===== config.mk =====
export PLATFORM = ihp-sg13g2
export DESIGN_NAME = asp_irq_responder
export DESIGN_NICKNAME = d
export VERILOG_FILES = /design/src/rtl/asp_irq_responder.sv
export SDC_FILE = /design/constraint.sdc
export NUM_CORES = 1
export LEC_CHECK = 0
export ABC_AREA = 0
export BUFFER_PORTS_ARGS = -buffer_cell sg13g2_buf_2
export CORE_MARGIN = 20
export CORE_UTILIZATION = 39
export DETAILED_ROUTE_END_ITERATION = 12
export PLACE_DENSITY = 0.87
export SLEW_MARGIN = 10
export SYNTH_ARGS = -nofsm -noshare
export SYNTH_HDL_FRONTEND = slang
export SYNTH_SLANG_ARGS = --single-unit
export TNS_END_PERCENT = 5

===== constraint.sdc =====
create_clock -name clk -period 1.4 [get_ports clk]
set_input_delay 0.21 -clock clk [delete_from_list [all_inputs] [get_ports clk]]
set_output_delay 0.21 -clock clk [all_outputs]
set_load 0.02 [all_outputs]

===== src/rtl/asp_irq_responder.sv =====
// Receives ASP IRQ lines, captures rising edges as sticky pending bits and emits one
// valid/ack interrupt message per edge. Optional message counter: ASP_IRQ_MSG_COUNT_EN.
module asp_irq_responder #(
    parameter int NUM_IRQ_LINES = 4,
    parameter int NUM_IRQ_USED  = 3
) (
    input  logic                             clk,
    input  logic                             reset_n,
    input  logic [NUM_IRQ_LINES-1:0]         irq_in,
    output logic                             irq_msg_valid,
    output logic [$clog2(NUM_IRQ_LINES)-1:0] irq_msg_vector,
    input  logic                             irq_msg_ack,
    input  logic [1:0]                       avs_address,
    input  logic                             avs_read,
    input  logic                             avs_write,
    input  logic [63:0]                      avs_writedata,
    input  logic [7:0]                       avs_byteenable,
    output logic [63:0]                      avs_readdata,
    output logic                             avs_readdatavalid,
    output logic                             avs_waitrequest
);

    localparam int VEC_W = $clog2(NUM_IRQ_LINES);
    localparam logic [NUM_IRQ_LINES-1:0] LIVE_MASK =
        NUM_IRQ_LINES'((64'd1 << NUM_IRQ_USED) - 64'd1);

    localparam logic [1:0] ADDR_STATUS = 2'd0;
    localparam logic [1:0] ADDR_MASK   = 2'd1;
    localparam logic [1:0] ADDR_CLEAR  = 2'd2;
    localparam logic [1:0] ADDR_INFO   = 2'd3;

    typedef enum logic {
        IDLE,
        REQ
    } state_t;

    state_t                   state_q, state_d;
    logic [VEC_W-1:0]         vec_q, vec_d;
    logic [NUM_IRQ_LINES-1:0] irq_prev_q, irq_prev_d;
    logic [NUM_IRQ_LINES-1:0] pending_q, pending_d;
    logic [NUM_IRQ_LINES-1:0] sent_q, sent_d;
    logic [NUM_IRQ_LINES-1:0] mask_q, mask_d;
    logic [63:0]              rdata_q, rdata_d;
    logic                     rvalid_q, rvalid_d;

    logic [63:0]              be_mask;
    logic [63:0]              wdata_be;
    logic                     wr_mask, wr_clear, wr_info;
    logic [NUM_IRQ_LINES-1:0] clear_bits;
    logic [NUM_IRQ_LINES-1:0] rise;
    logic [NUM_IRQ_LINES-1:0] eligible;
    logic [NUM_IRQ_LINES-1:0] sent_set;
    logic [VEC_W-1:0]         pick_idx;
    logic                     ack_fire;
    logic [31:0]              msg_count;
    logic [63:0]              rd_mux;

    always_comb begin
        for (int b = 0; b < 8; b++) begin
            be_mask[b*8 +: 8] = {8{avs_byteenable[b]}};
        end
        wdata_be   = avs_writedata & be_mask;
        wr_mask    = avs_write && (avs_address == ADDR_MASK);
        wr_clear   = avs_write && (avs_address == ADDR_CLEAR);
        wr_info    = avs_write && (avs_address == ADDR_INFO);
        clear_bits = wr_clear ? (wdata_be[NUM_IRQ_LINES-1:0] & LIVE_MASK) : '0;
        rise       = irq_in & ~irq_prev_q & LIVE_MASK;
        eligible   = pending_q & ~sent_q & ~mask_q;
        ack_fire   = (state_q == REQ) && irq_msg_ack;
    end

    // Fixed priority: iterate downwards so the lowest eligible index wins.
    always_comb begin
        pick_idx = '0;
        for (int i = NUM_IRQ_LINES - 1; i >= 0; i--) begin
            if (eligible[i]) begin
                pick_idx = VEC_W'(i);
            end
        end
    end

    always_comb begin
        state_d = state_q;
        vec_d   = vec_q;
        case (state_q)
            IDLE: begin
                if (eligible != '0) begin
                    vec_d   = pick_idx;
                    state_d = REQ;
                end
            end
            REQ: begin
                if (irq_msg_ack) begin
                    state_d = IDLE;
                end
            end
            default: state_d = IDLE;
        endcase
    end

    // A new edge always wins over CLEAR, and re-arms the line for a fresh message.
    // An ack only marks sent if the line is still pending after any clear.
    always_comb begin
        sent_set = '0;
        if (ack_fire) begin
            sent_set[vec_q] = 1'b1;
        end
        irq_prev_d = irq_in;
        pending_d  = (pending_q & ~clear_bits) | rise;
        sent_d     = ((sent_q & ~clear_bits) | (sent_set & pending_q & ~clear_bits)) & ~rise;
        mask_d     = mask_q;
        if (wr_mask) begin
            mask_d = (mask_q & ~be_mask[NUM_IRQ_LINES-1:0])
                   | (wdata_be[NUM_IRQ_LINES-1:0] & LIVE_MASK);
        end
    end

`ifdef ASP_IRQ_MSG_COUNT_EN
    logic [31:0] msg_count_q, msg_count_d;

    always_comb begin
        msg_count_d = msg_count_q;
        if (wr_info && (avs_byteenable[7:4] != 4'h0)) begin
            msg_count_d = '0;
        end else if (ack_fire && (msg_count_q != 32'hFFFF_FFFF)) begin
            msg_count_d = msg_count_q + 32'd1;
        end
    end

    always_ff @(posedge clk or negedge reset_n) begin
        if (!reset_n) begin
            msg_count_q <= '0;
        end else begin
            msg_count_q <= msg_count_d;
        end
    end

    assign msg_count = msg_count_q;
`else
    assign msg_count = '0;
`endif

    // Reads sample registered state, so a same-cycle write is not yet visible.
    always_comb begin
        rd_mux = '0;
        case (avs_address)
            ADDR_STATUS: rd_mux = 64'(pending_q);
            ADDR_MASK:   rd_mux = 64'(mask_q);
            ADDR_CLEAR:  rd_mux = '0;
            ADDR_INFO:   rd_mux = {msg_count, 16'h0000, 8'(NUM_IRQ_USED), 8'(NUM_IRQ_LINES)};
            default:     rd_mux = '0;
        endcase
        rdata_d  = avs_read ? rd_mux : '0;
        rvalid_d = avs_read;
    end

    always_ff @(posedge clk or negedge reset_n) begin
        if (!reset_n) begin
            state_q    <= IDLE;
            vec_q      <= '0;
            irq_prev_q <= '0;
            pending_q  <= '0;
            sent_q     <= '0;
            mask_q     <= '0;
            rdata_q    <= '0;
            rvalid_q   <= 1'b0;
        end else begin
            state_q    <= state_d;
            vec_q      <= vec_d;
            irq_prev_q <= irq_prev_d;
            pending_q  <= pending_d;
            sent_q     <= sent_d;
            mask_q     <= mask_d;
            rdata_q    <= rdata_d;
            rvalid_q   <= rvalid_d;
        end
    end

    logic unused_ok;
    assign unused_ok = ^{wdata_be[63:NUM_IRQ_LINES], wr_info};

    assign irq_msg_valid     = (state_q == REQ);
    assign irq_msg_vector    = vec_q;
    assign avs_readdata      = rdata_q;
    assign avs_readdatavalid = rvalid_q;
    assign avs_waitrequest   = ~reset_n;

endmodule

==> results of run 1 <==
==> flip-flops by register name, indices dropped and copies added (netlist names) <==
signal,count
irq_msg_vector,2
avs_readdatavalid,1
sent_q,3
mask_q,4
pending_q,3
avs_readdata,5
irq_prev_q,3
irq_msg_valid,1
==> synthesized netlist by cell type, drive strengths merged, types with 2 or more instances <==
| master | number |
|---|---|
| buf | 60 |
| dfrbpq | 22 |
| nand2b | 9 |
| nor2b | 7 |
| o21ai | 7 |
| inv | 6 |
| nand2 | 5 |
| and3 | 4 |
| nand4 | 4 |
| a21o | 3 |
| mux2 | 3 |
| a21oi | 2 |
| a22oi | 2 |
| and2 | 2 |
| and4 | 2 |
| nor2 | 2 |
| or2 | 2 |
==> how the worst max path moves through the flow <==
stage / from / end / slack (ps)
global placement: avs_address[1] / pending_q[0]$_DFF_PN0_ / 530
CTS: irq_msg_valid$_DFF_PN0_ / irq_msg_valid / 610
finish: irq_msg_valid$_DFF_PN0_ / irq_msg_valid / 620
floorplan: avs_address[0] / mask_q[0]$_DFFE_PN0P_ / 660
global route: irq_msg_valid$_DFF_PN0_ / sent_q[1]$_DFF_PN0_ / 540
detailed placement: avs_address[1] / mask_q[2]$_DFFE_PN0P_ / 520
==> per-layer routing <==
layer	GRT usage [%]	up-vias	wire length [µm]
Metal5	0	-	0
Metal4	0.0376	0	43
Metal3	7.72	10	1950
Metal2	11.5	306	2320
Metal1	-	433	-
==> per-stage QoR <==
stage / setup slack (ps) / hold WS [ps] / utilization [%] / cells / cell area (µm²)
detailed placement: 520 / 273 / 46.9 / 170 / 2360
global route: 544 / 95.6 / 48.6 / 177 / 2440
global placement: 534 / 271 / 46.9 / 170 / 2360
finish: 622 / 114 / 48.6 / 177 / 2440
CTS: 607 / 104 / 48.6 / 177 / 2440
floorplan: 664 / 242 / - / 202 / 2560
==> logic make-up (layout without fill, tap and decap cells) <==
kind of cell	count (synthesis)	count (layout)
AOI/OAI and AO/OA	14	14
buffers and inverters	66	41
DFF	22	22
muxes	3	3
other	1	58
and+or+nand+nor	39	39
==> cell type report <==
| class | instances | area, µm² |
|---|---|---|
| inverters | 6 | 32.7 |
| clock buffers | 5 | 72.6 |
| fillers | 302 | 2590 |
| repair buffers | 28 | 247 |
| tie cells | 58 | 421 |
| clock inverters | 2 | 10.9 |
| flip-flops and latches | 22 | 1080 |
| multi-input cells | 56 | 581 |
==> power breakdown <==
part	internal (µW)	switching, µW	total (µW)
logic	130	207	337
registers	982	52.7	1030
clock network	136	131	267
==> out/metrics.csv, run 1 <==
metric,value,unit
status,"finished, final reports clean",
Detailed Route WL,4310,µm
RSZ-0062 raised after global routing,false,
vias in the first global route,847,
"Reg clk slew, reported paths",40,ps
Well Taps,0,
fin crit share,55.6,%
Post-Route Setup TNS,0,ps
vias per std cell,4.23,
Slew headroom,92.2,%
Core Area,5030,µm²
Post-CTS Setup Inserts,0,
Crit Path Class,flop to output port,
Die Ht,114,µm
total number of vias,749,
Syn-to-layout area delta,13.6,%
total CTS buffers,5,
Final Setup Violations,0,
post-CTS sizing,0,
Cell variety after synth,22,
Yosys warning count,1,
Routed Antenna Nets,0,
PD cells,671,nW/µm²
Hold Startpoint,irq_in[0],
DR pass1 iterations,4,
CP arrival,570,ps
initial core utilization,42.7,%
Mapped Cells,145,
global-route wire length before repair,6070,µm
post-synth top area share,50.1,%
# DRC,0,
CTS Root Cell,buf_4,
num rows,18,
ant diodes,0,
CP Capture Type,output port,
Hold Path Class,primary input to flop,
layout net count,260,
Crit path buffers/inverters,1,
Max Freq,1290,MHz
share of cells above drive strength 1,18.1,%
measured slew at the worst slew-check pin,196,ps
cell area after synthesis,2150,µm²
worst r2r dst,sent_q[2]$_DFF_PN0_,
"Seq/Total Area, Yosys",50.1,%
Detailed Route Iter0 Violations,37,
Tmin final,778,ps
CTS tree,done,
die width,114,µm
"FF+latch count, synth",22,
synth top area cells,"dfrbpq_1 (50%), buf_1 (20%), nand2b_1 (3.8%), o21ai_1 (3.0%), mux2_1 (2.5%)",
largest family of logic cells by synthesized area,buffers and inverters,
Reg2Reg Setup Slack,640,ps
R2R cell count,3,
CP Max Fanout,7,
grt total ovfl,0,
CP cell instances,buf_2,
GRT Total Usage,4.70,%
leakage power,0.171,µW
r2r startpoint,irq_msg_valid$_DFF_PN0_,
final RePlAce weighted congestion,0.598,
total number of H-tree levels,2,
post-synthesis compound-gate area fraction,6.58,%
simple-gate portion of the synthesized area,17.9,%
Clock Sinks,22,
"CP delay by family, top",flip-flops,
CP peak stage delay,240,ps
Worst Hold Endpoint,irq_prev_q[0]$_DFF_PN0_,
initial antenna violation count,0,
"commonest non-fill, non-tap cell in the layout",tielo,
worst skew pair latency,190,ps
syn_area_per_cell,14.8,µm²
Crit-path slowest cell,dfrbpq_1,
CTS Hold Bufs,0,
# port buffers,24,
worst vdd ir,4250,µV
Clock Skew,5.20,ps
die area,13100,µm²
WP data required,1190,ps
Worst path depth,1,
"Primary FF master, synth",dfrbpq_1,
drt wl/cell,24.4,µm
largest area contributor in the synthesized netlist,dfrbpq_1,
nature of the critical path startpoint,flop,
XOR/XNOR Fraction of Synth Area,0,%
max-slew violations,0,
CTS max path bufs,2,
Min-Delay Path Depth,1,
Detailed Place HPWL,3740,µm
# IOs,152,
hold violation total from the final report,0,
total power,1640,µW
max_cap viols,0,
mux cell area share after synthesis,2.53,%
max-fanout violation count,0,
largest net degree at the start of global routing,9,
most frequent cells in the layout,"tielo (58), buf_2 (24), dfrbpq_1 (22)",
(Power assumes the default switching activity.)
==> inputs of run 2 (changes only) <==
- CORE_UTILIZATION: 39 -> 36
- PLACE_DENSITY: 0.87 -> 0.81
- clock period: 1.4 -> 0.8 ns (I/O delays scaled with it)
==> out/metrics.csv, run 2 (synthesized netlist as in run 1, its figures left out) <==
metric,value,unit,change
status,"finished, final reports clean",,
worst skew pair latency,180,ps,about the same
Max Freq,1410,MHz,
"Reg clk slew, reported paths",40,ps,about the same
RSZ-0062 raised after global routing,false,,
Crit Path Class,flop to output port,,
worst vdd ir,7700,µV,+81%
placed cell areas,2380,µm²,+0.77%
number of fill cells in the layout,333,,+10%
hold slack,31.3,ps,-83.1 ps
Largest register FFs,5,,unchanged
Syn-to-layout area delta,14.6,%,
Core Area,5520,µm²,+9.7%
Post-CTS Setup Inserts,0,,unchanged
nature of the critical path startpoint,flop,,
Well Taps,0,,unchanged
layout net count,262,,+0.77%
Detailed Place HPWL,3630,µm,-2.9%
initial antenna violation count,0,,unchanged
internal power,2200,µW,+76%
share of cells above drive strength 1,20.1,%,+2.0 points
CTS tree,done,,
ant diodes,0,,unchanged
CP Capture Type,output port,,
WP data required,680,ps,-510 ps
hold violation total from the final report,0,,unchanged
Die Ht,117,µm,+2.7%
sequential fraction of design power,63.4,%,+0.2 points
CP Max Fanout,6,,-1
CP arrival,590,ps,+20 ps
"commonest non-fill, non-tap cell in the layout",tielo,,
GRT Total Usage,4.32,%,-0.38 points
total number of H-tree levels,2,,unchanged
vias in the first global route,823,,-2.8%
final setup margin,91.5,ps,-530 ps
Metal3 Use GR,6.62,%,-1.1 points
Slew headroom,94.6,%,+2.4 points
Clock power frac,15.9,%,-0.4 points
CTS Root Cell,buf_4,,
initial core utilization,39.0,%,-3.8 points
die width,117,µm,+2.7%
grt peak-use layer,Metal2,,
Clock Sinks,22,,unchanged
total number of vias,754,,+0.67%
Detailed Route WL,4120,µm,-4.4%
measured slew at the worst slew-check pin,135,ps,-61.4 ps
# DRC,0,,unchanged
global-route wire length before repair,6140,µm,+1.2%
Metal4 Use GR,0,%,-0.038 points
Hold Path Class,primary input to flop,,
NetSw,672,µW,+72%
fin crit share,88.6,%,
leakage power,0.202,µW,+18%
Switching Share,23.4,%,-0.45 points
# port buffers,24,,unchanged
Routed Antenna Nets,0,,unchanged
drt wl/cell,23.0,µm,-5.5%
Post-Route Setup TNS,0,ps,unchanged
max_cap viols,0,,unchanged
most frequent cells in the layout,"tielo (58), buf_2 (26), dfrbpq_1 (20)",,
grt Metal2 use,11.2,%,-0.26 points
Tmin final,708,ps,
wire length on Metal4,6,µm,-86%
# IOs,152,,unchanged
CTS max path bufs,2,,unchanged
Final Setup Violations,0,,unchanged
Clock Skew,3.06,ps,-2.14 ps
pre-CTS WS,25.7,ps,-494 ps
PD cells,1170,nW/µm²,+74%
max-fanout violation count,0,,unchanged
Metal3 WL,1790,µm,-8.0%
DR pass1 iterations,4,,unchanged
Metal2 Wirelength,2320,µm,+0.17%
num rows,19,,+1
total CTS buffers,5,,unchanged
die area,13800,µm²,+5.4%
post-CTS sizing,0,,unchanged
vias per std cell,4.21,,-0.46%
final RePlAce weighted congestion,0.562,,-5.9%
max-slew violations,0,,unchanged
Detailed Route Iter0 Violations,32,,-14%
grt total ovfl,0,,unchanged
fin area,2460,µm²,+0.89%
CTS Hold Bufs,0,,unchanged
Combinational Power Share,20.7,%,about the same
largest net degree at the start of global routing,9,,unchanged
## run 2: changes by cell type in the layout (fill, tap and decap cells not counted)
cell | previous run | this run
buf_2 | 24 | 26
dfrbpq_1 | 22 | 20
dfrbpq_2 | 0 | 2
## run 2: worst paths after layout
kind                                           end  slack, ps                     from  cells past startpoint
min in group asynchronous      sent_q[2]$_DFF_PN0_        160                  reset_n                      1
min reg2reg                  mask_q[3]$_DFFE_PN0P_        280    mask_q[3]$_DFFE_PN0P_                      1
max in group asynchronous   pending_q[1]$_DFF_PN0_        440                  reset_n                      2
max                                  irq_msg_valid         90  irq_msg_valid$_DFF_PN0_                      2
min                        irq_prev_q[0]$_DFF_PN0_         30                irq_in[0]                      1
max reg2reg                    sent_q[1]$_DFF_PN0_        110  irq_msg_valid$_DFF_PN0_                      3
## run 2: critical path, cell delays in order (launching register included)
cell	delay, ps
dfrbpq_2	210
buf_1	90
buf_2	100
## run 2: routing by layer
layer	share of wire, %	vias up
Metal1	-	439
Metal2	56	313
Metal3	43	2
Metal4	0.15	0
Metal5	0	-
## run 2: final cells by class
class	instances	area, µm²	area share (%)
Clock buffer	5	72.6	2.95
Clock inverter	2	10.9	0.442
Inverter	6	32.7	1.33
Multi-Input combinational cell	56	581	23.6
Sequential cell	22	1080	43.9
Tie cell	58	421	17.1
Timing Repair Buffer	30	265	10.8
## run 2: per-stage QoR
| step | power [µW] | instances | utilization [%] |
|---|---|---|---|
| 3_5_place_dp | 2410 | 172 | 43.1 |
| 3_3_place_gp | 2400 | 172 | 43.1 |
| 4_1_cts | 2870 | 179 | 44.6 |
| 6_report | 2870 | 179 | 44.7 |
| 5_1_grt | 3030 | 179 | 44.7 |
| 2_1_floorplan | 2290 | 202 | - |
## run 2: power by group through the flow
| stage | logic [µW] | clock network [µW] | registers (µW) |
|---|---|---|---|
| 6_report | 596 | 456 | 1820 |
| 2_1_floorplan | 432 | 0 | 1850 |
| 3_5_place_dp | 583 | 0 | 1830 |
| 5_1_grt | 668 | 524 | 1840 |
| 4_1_cts | 584 | 469 | 1810 |
| 3_3_place_gp | 574 | 0 | 1830 |
==> inputs of run 3 (changes only) <==
- CELL_PAD_IN_SITES_DETAIL_PLACEMENT: default -> 0
- CELL_PAD_IN_SITES_GLOBAL_PLACEMENT: default -> 1
- CORE_UTILIZATION: 36 -> 24
- PLACE_DENSITY: 0.81 -> default
- PLACE_DENSITY_LB_ADDON: default -> 0.1
==> out/metrics.csv, run 3 (synthesized netlist as in run 1, its figures left out) <==
metric,value,unit,change
sequential fraction of design power,62.6,%,-0.8 points
grt total ovfl,0,,unchanged
global-route wire length before repair,6780,µm,+10%
worst vdd ir,7290,µV,-5.3%
fin crit share,90.6,%,+2.0 points
"Reg clk slew, reported paths",40,ps,about the same
Detailed Route Iter0 Violations,53,,+66%
post-CTS sizing,0,,unchanged
RSZ-0062 raised after global routing,false,,
leakage power,0.384,µW,+90%
CTS Root Cell,buf_4,,
number of fill cells in the layout,594,,+78%
max-fanout violation count,0,,unchanged
status,"finished, final reports clean",,
CP peak stage delay,200,ps,about the same
Detailed Route WL,4720,µm,+14%
Reg area,1080,µm²,-0.17%
most frequent cells in the layout,"tielo (58), buf_2 (26), dfrbpq_1 (21)",,
measured slew at the worst slew-check pin,156,ps,+21.5 ps
num rows,24,,+5
Core Area,8530,µm²,+55%
# IOs,152,,unchanged
# DRC,0,,unchanged
NetSw,709,µW,+5.6%
Detailed Place HPWL,4060,µm,+12%
CP cell instances,nand3b_1 -> o21ai_1 -> and3_1,,
Max Freq,1380,MHz,-2.2%
initial antenna violation count,0,,unchanged
CTS Hold Bufs,0,,unchanged
PD cells,1180,nW/µm²,+0.94%
total number of vias,780,,+3.4%
Multi-input gate area,581,µm²,unchanged
CP Max Fanout,4,,-2
DR pass1 iterations,3,,-1
Well Taps,0,,unchanged
CTS tree,done,,
fin area,2470,µm²,+0.22%
Clock Skew,2.46,ps,-0.603 ps
Crit path buffers/inverters,0,,-2
Clock power frac,16.6,%,+0.7 points
vias in the first global route,918,,+12%
vias per std cell,4.33,,+2.9%
Slew headroom,93.8,%,-0.86 points
max_cap viols,0,,unchanged
CP arrival,800,ps,+210 ps
Crit-path slowest cell,dfrbpq_1,,
internal power,2200,µW,-0.18%
Syn-to-layout area delta,14.9,%,
total number of H-tree levels,2,,unchanged
largest net degree at the start of global routing,9,,unchanged
Switching Share,24.4,%,+1.0 points
total CTS buffers,5,,unchanged
drt wl/cell,26.2,µm,+14%
Post-CTS Setup Inserts,0,,unchanged
die width,135,µm,+15%
worst skew pair latency,190,ps,about the same
final RePlAce weighted congestion,0.559,,-0.55%
layout net count,263,,+0.38%
max-slew violations,0,,unchanged
die area,18100,µm²,+32%
Combinational Power Share,20.8,%,about the same
Routed Antenna Nets,0,,unchanged
Crit Path Class,flop to flop,,
Clock Sinks,22,,unchanged
WP data required,880,ps,+200 ps
nature of the critical path startpoint,flop,,
Largest register FFs,5,,unchanged
Tmin final,725,ps,+16.2 ps
Hold Path Class,primary input to flop,,
"CP delay by family, top",simple AND/OR/NAND/NOR gates,,
Post-Route Setup TNS,0,ps,unchanged
GRT Total Usage,3.70,%,-0.62 points
"commonest non-fill, non-tap cell in the layout",tielo,,
CTS max path bufs,2,,unchanged
ant diodes,0,,unchanged
initial core utilization,25.2,%,-14 points
share of cells above drive strength 1,19.4,%,-0.67 points
# port buffers,24,,unchanged
CP Capture Type,flop,,
Final Setup Violations,0,,unchanged
placed cell areas,2380,µm²,+0.31%
Die Ht,135,µm,+15%
hold violation total from the final report,0,,unchanged
total power,2910,µW,+1.2%
run 3: cell types whose count changed in the layout (fill, tap and decap cells not counted), sizes merged:
cell	delta
buf	+1
run 3: power by group through the flow:
| stage | registers (µW) | clock network (µW) | logic (µW) |
|---|---|---|---|
| 6_report | 1820 | 483 | 605 |
| 5_1_grt | 1840 | 541 | 682 |
| 4_1_cts | 1820 | 497 | 597 |
| 3_5_place_dp | 1840 | 0 | 593 |
| 3_3_place_gp | 1830 | 0 | 594 |
| 2_1_floorplan | 1850 | 0 | 432 |
run 3: path summary, 6_finish.rpt:
| path | startpoint | to | slack [ps] | cells after the start |
|---|---|---|---|---|
| worst max-delay path | irq_msg_vector[1]$_DFFE_PN0P_ | sent_q[1]$_DFF_PN0_ | 80 | 3 |
| min in group asynchronous | reset_n | avs_readdatavalid$_DFF_PN0_ | 140 | 1 |
| worst max register to register | irq_msg_vector[1]$_DFFE_PN0P_ | sent_q[1]$_DFF_PN0_ | 80 | 3 |
| worst min register to register | mask_q[3]$_DFFE_PN0P_ | mask_q[3]$_DFFE_PN0P_ | 290 | 1 |
| worst min-delay path | irq_in[0] | irq_prev_q[0]$_DFF_PN0_ | 30 | 1 |
| max in group asynchronous | reset_n | avs_readdata[8]$_DFF_PN0_ | 460 | 2 |
run 3: area by class of cell:
class / instances / share of cell area [%]
tie cells: 58 / 17.0
clock buffers: 5 / 2.94
flip-flops and latches: 22 / 43.7
inverters: 6 / 1.32
clock inverters: 2 / 0.441
repair buffers: 31 / 11.0
multi-input cells: 56 / 23.5
run 3: stage by stage:
step / worst slack [ps] / cells / hold WS [ps] / utilization, %
after global placement: 28.2 / 173 / 222 / 27.9
after floorplan: 66.6 / 202 / 152 / -
after detailed placement: 34.1 / 173 / 223 / 27.9
after CTS: 26.7 / 180 / 20.3 / 28.9
final: 75.3 / 180 / 26.9 / 28.9
after global routing: 10.3 / 180 / 15.6 / 28.9
run 3: metal layers:
layer   GRT usage [%]  vias up  routed length, µm  part of all wire (%)
Metal5              0        -                  0                     0
Metal4              0        0                  0                     0
Metal3           6.23        0               2180                    46
Metal2           8.88      339               2530                    54
Metal1              -      441                  -                     -
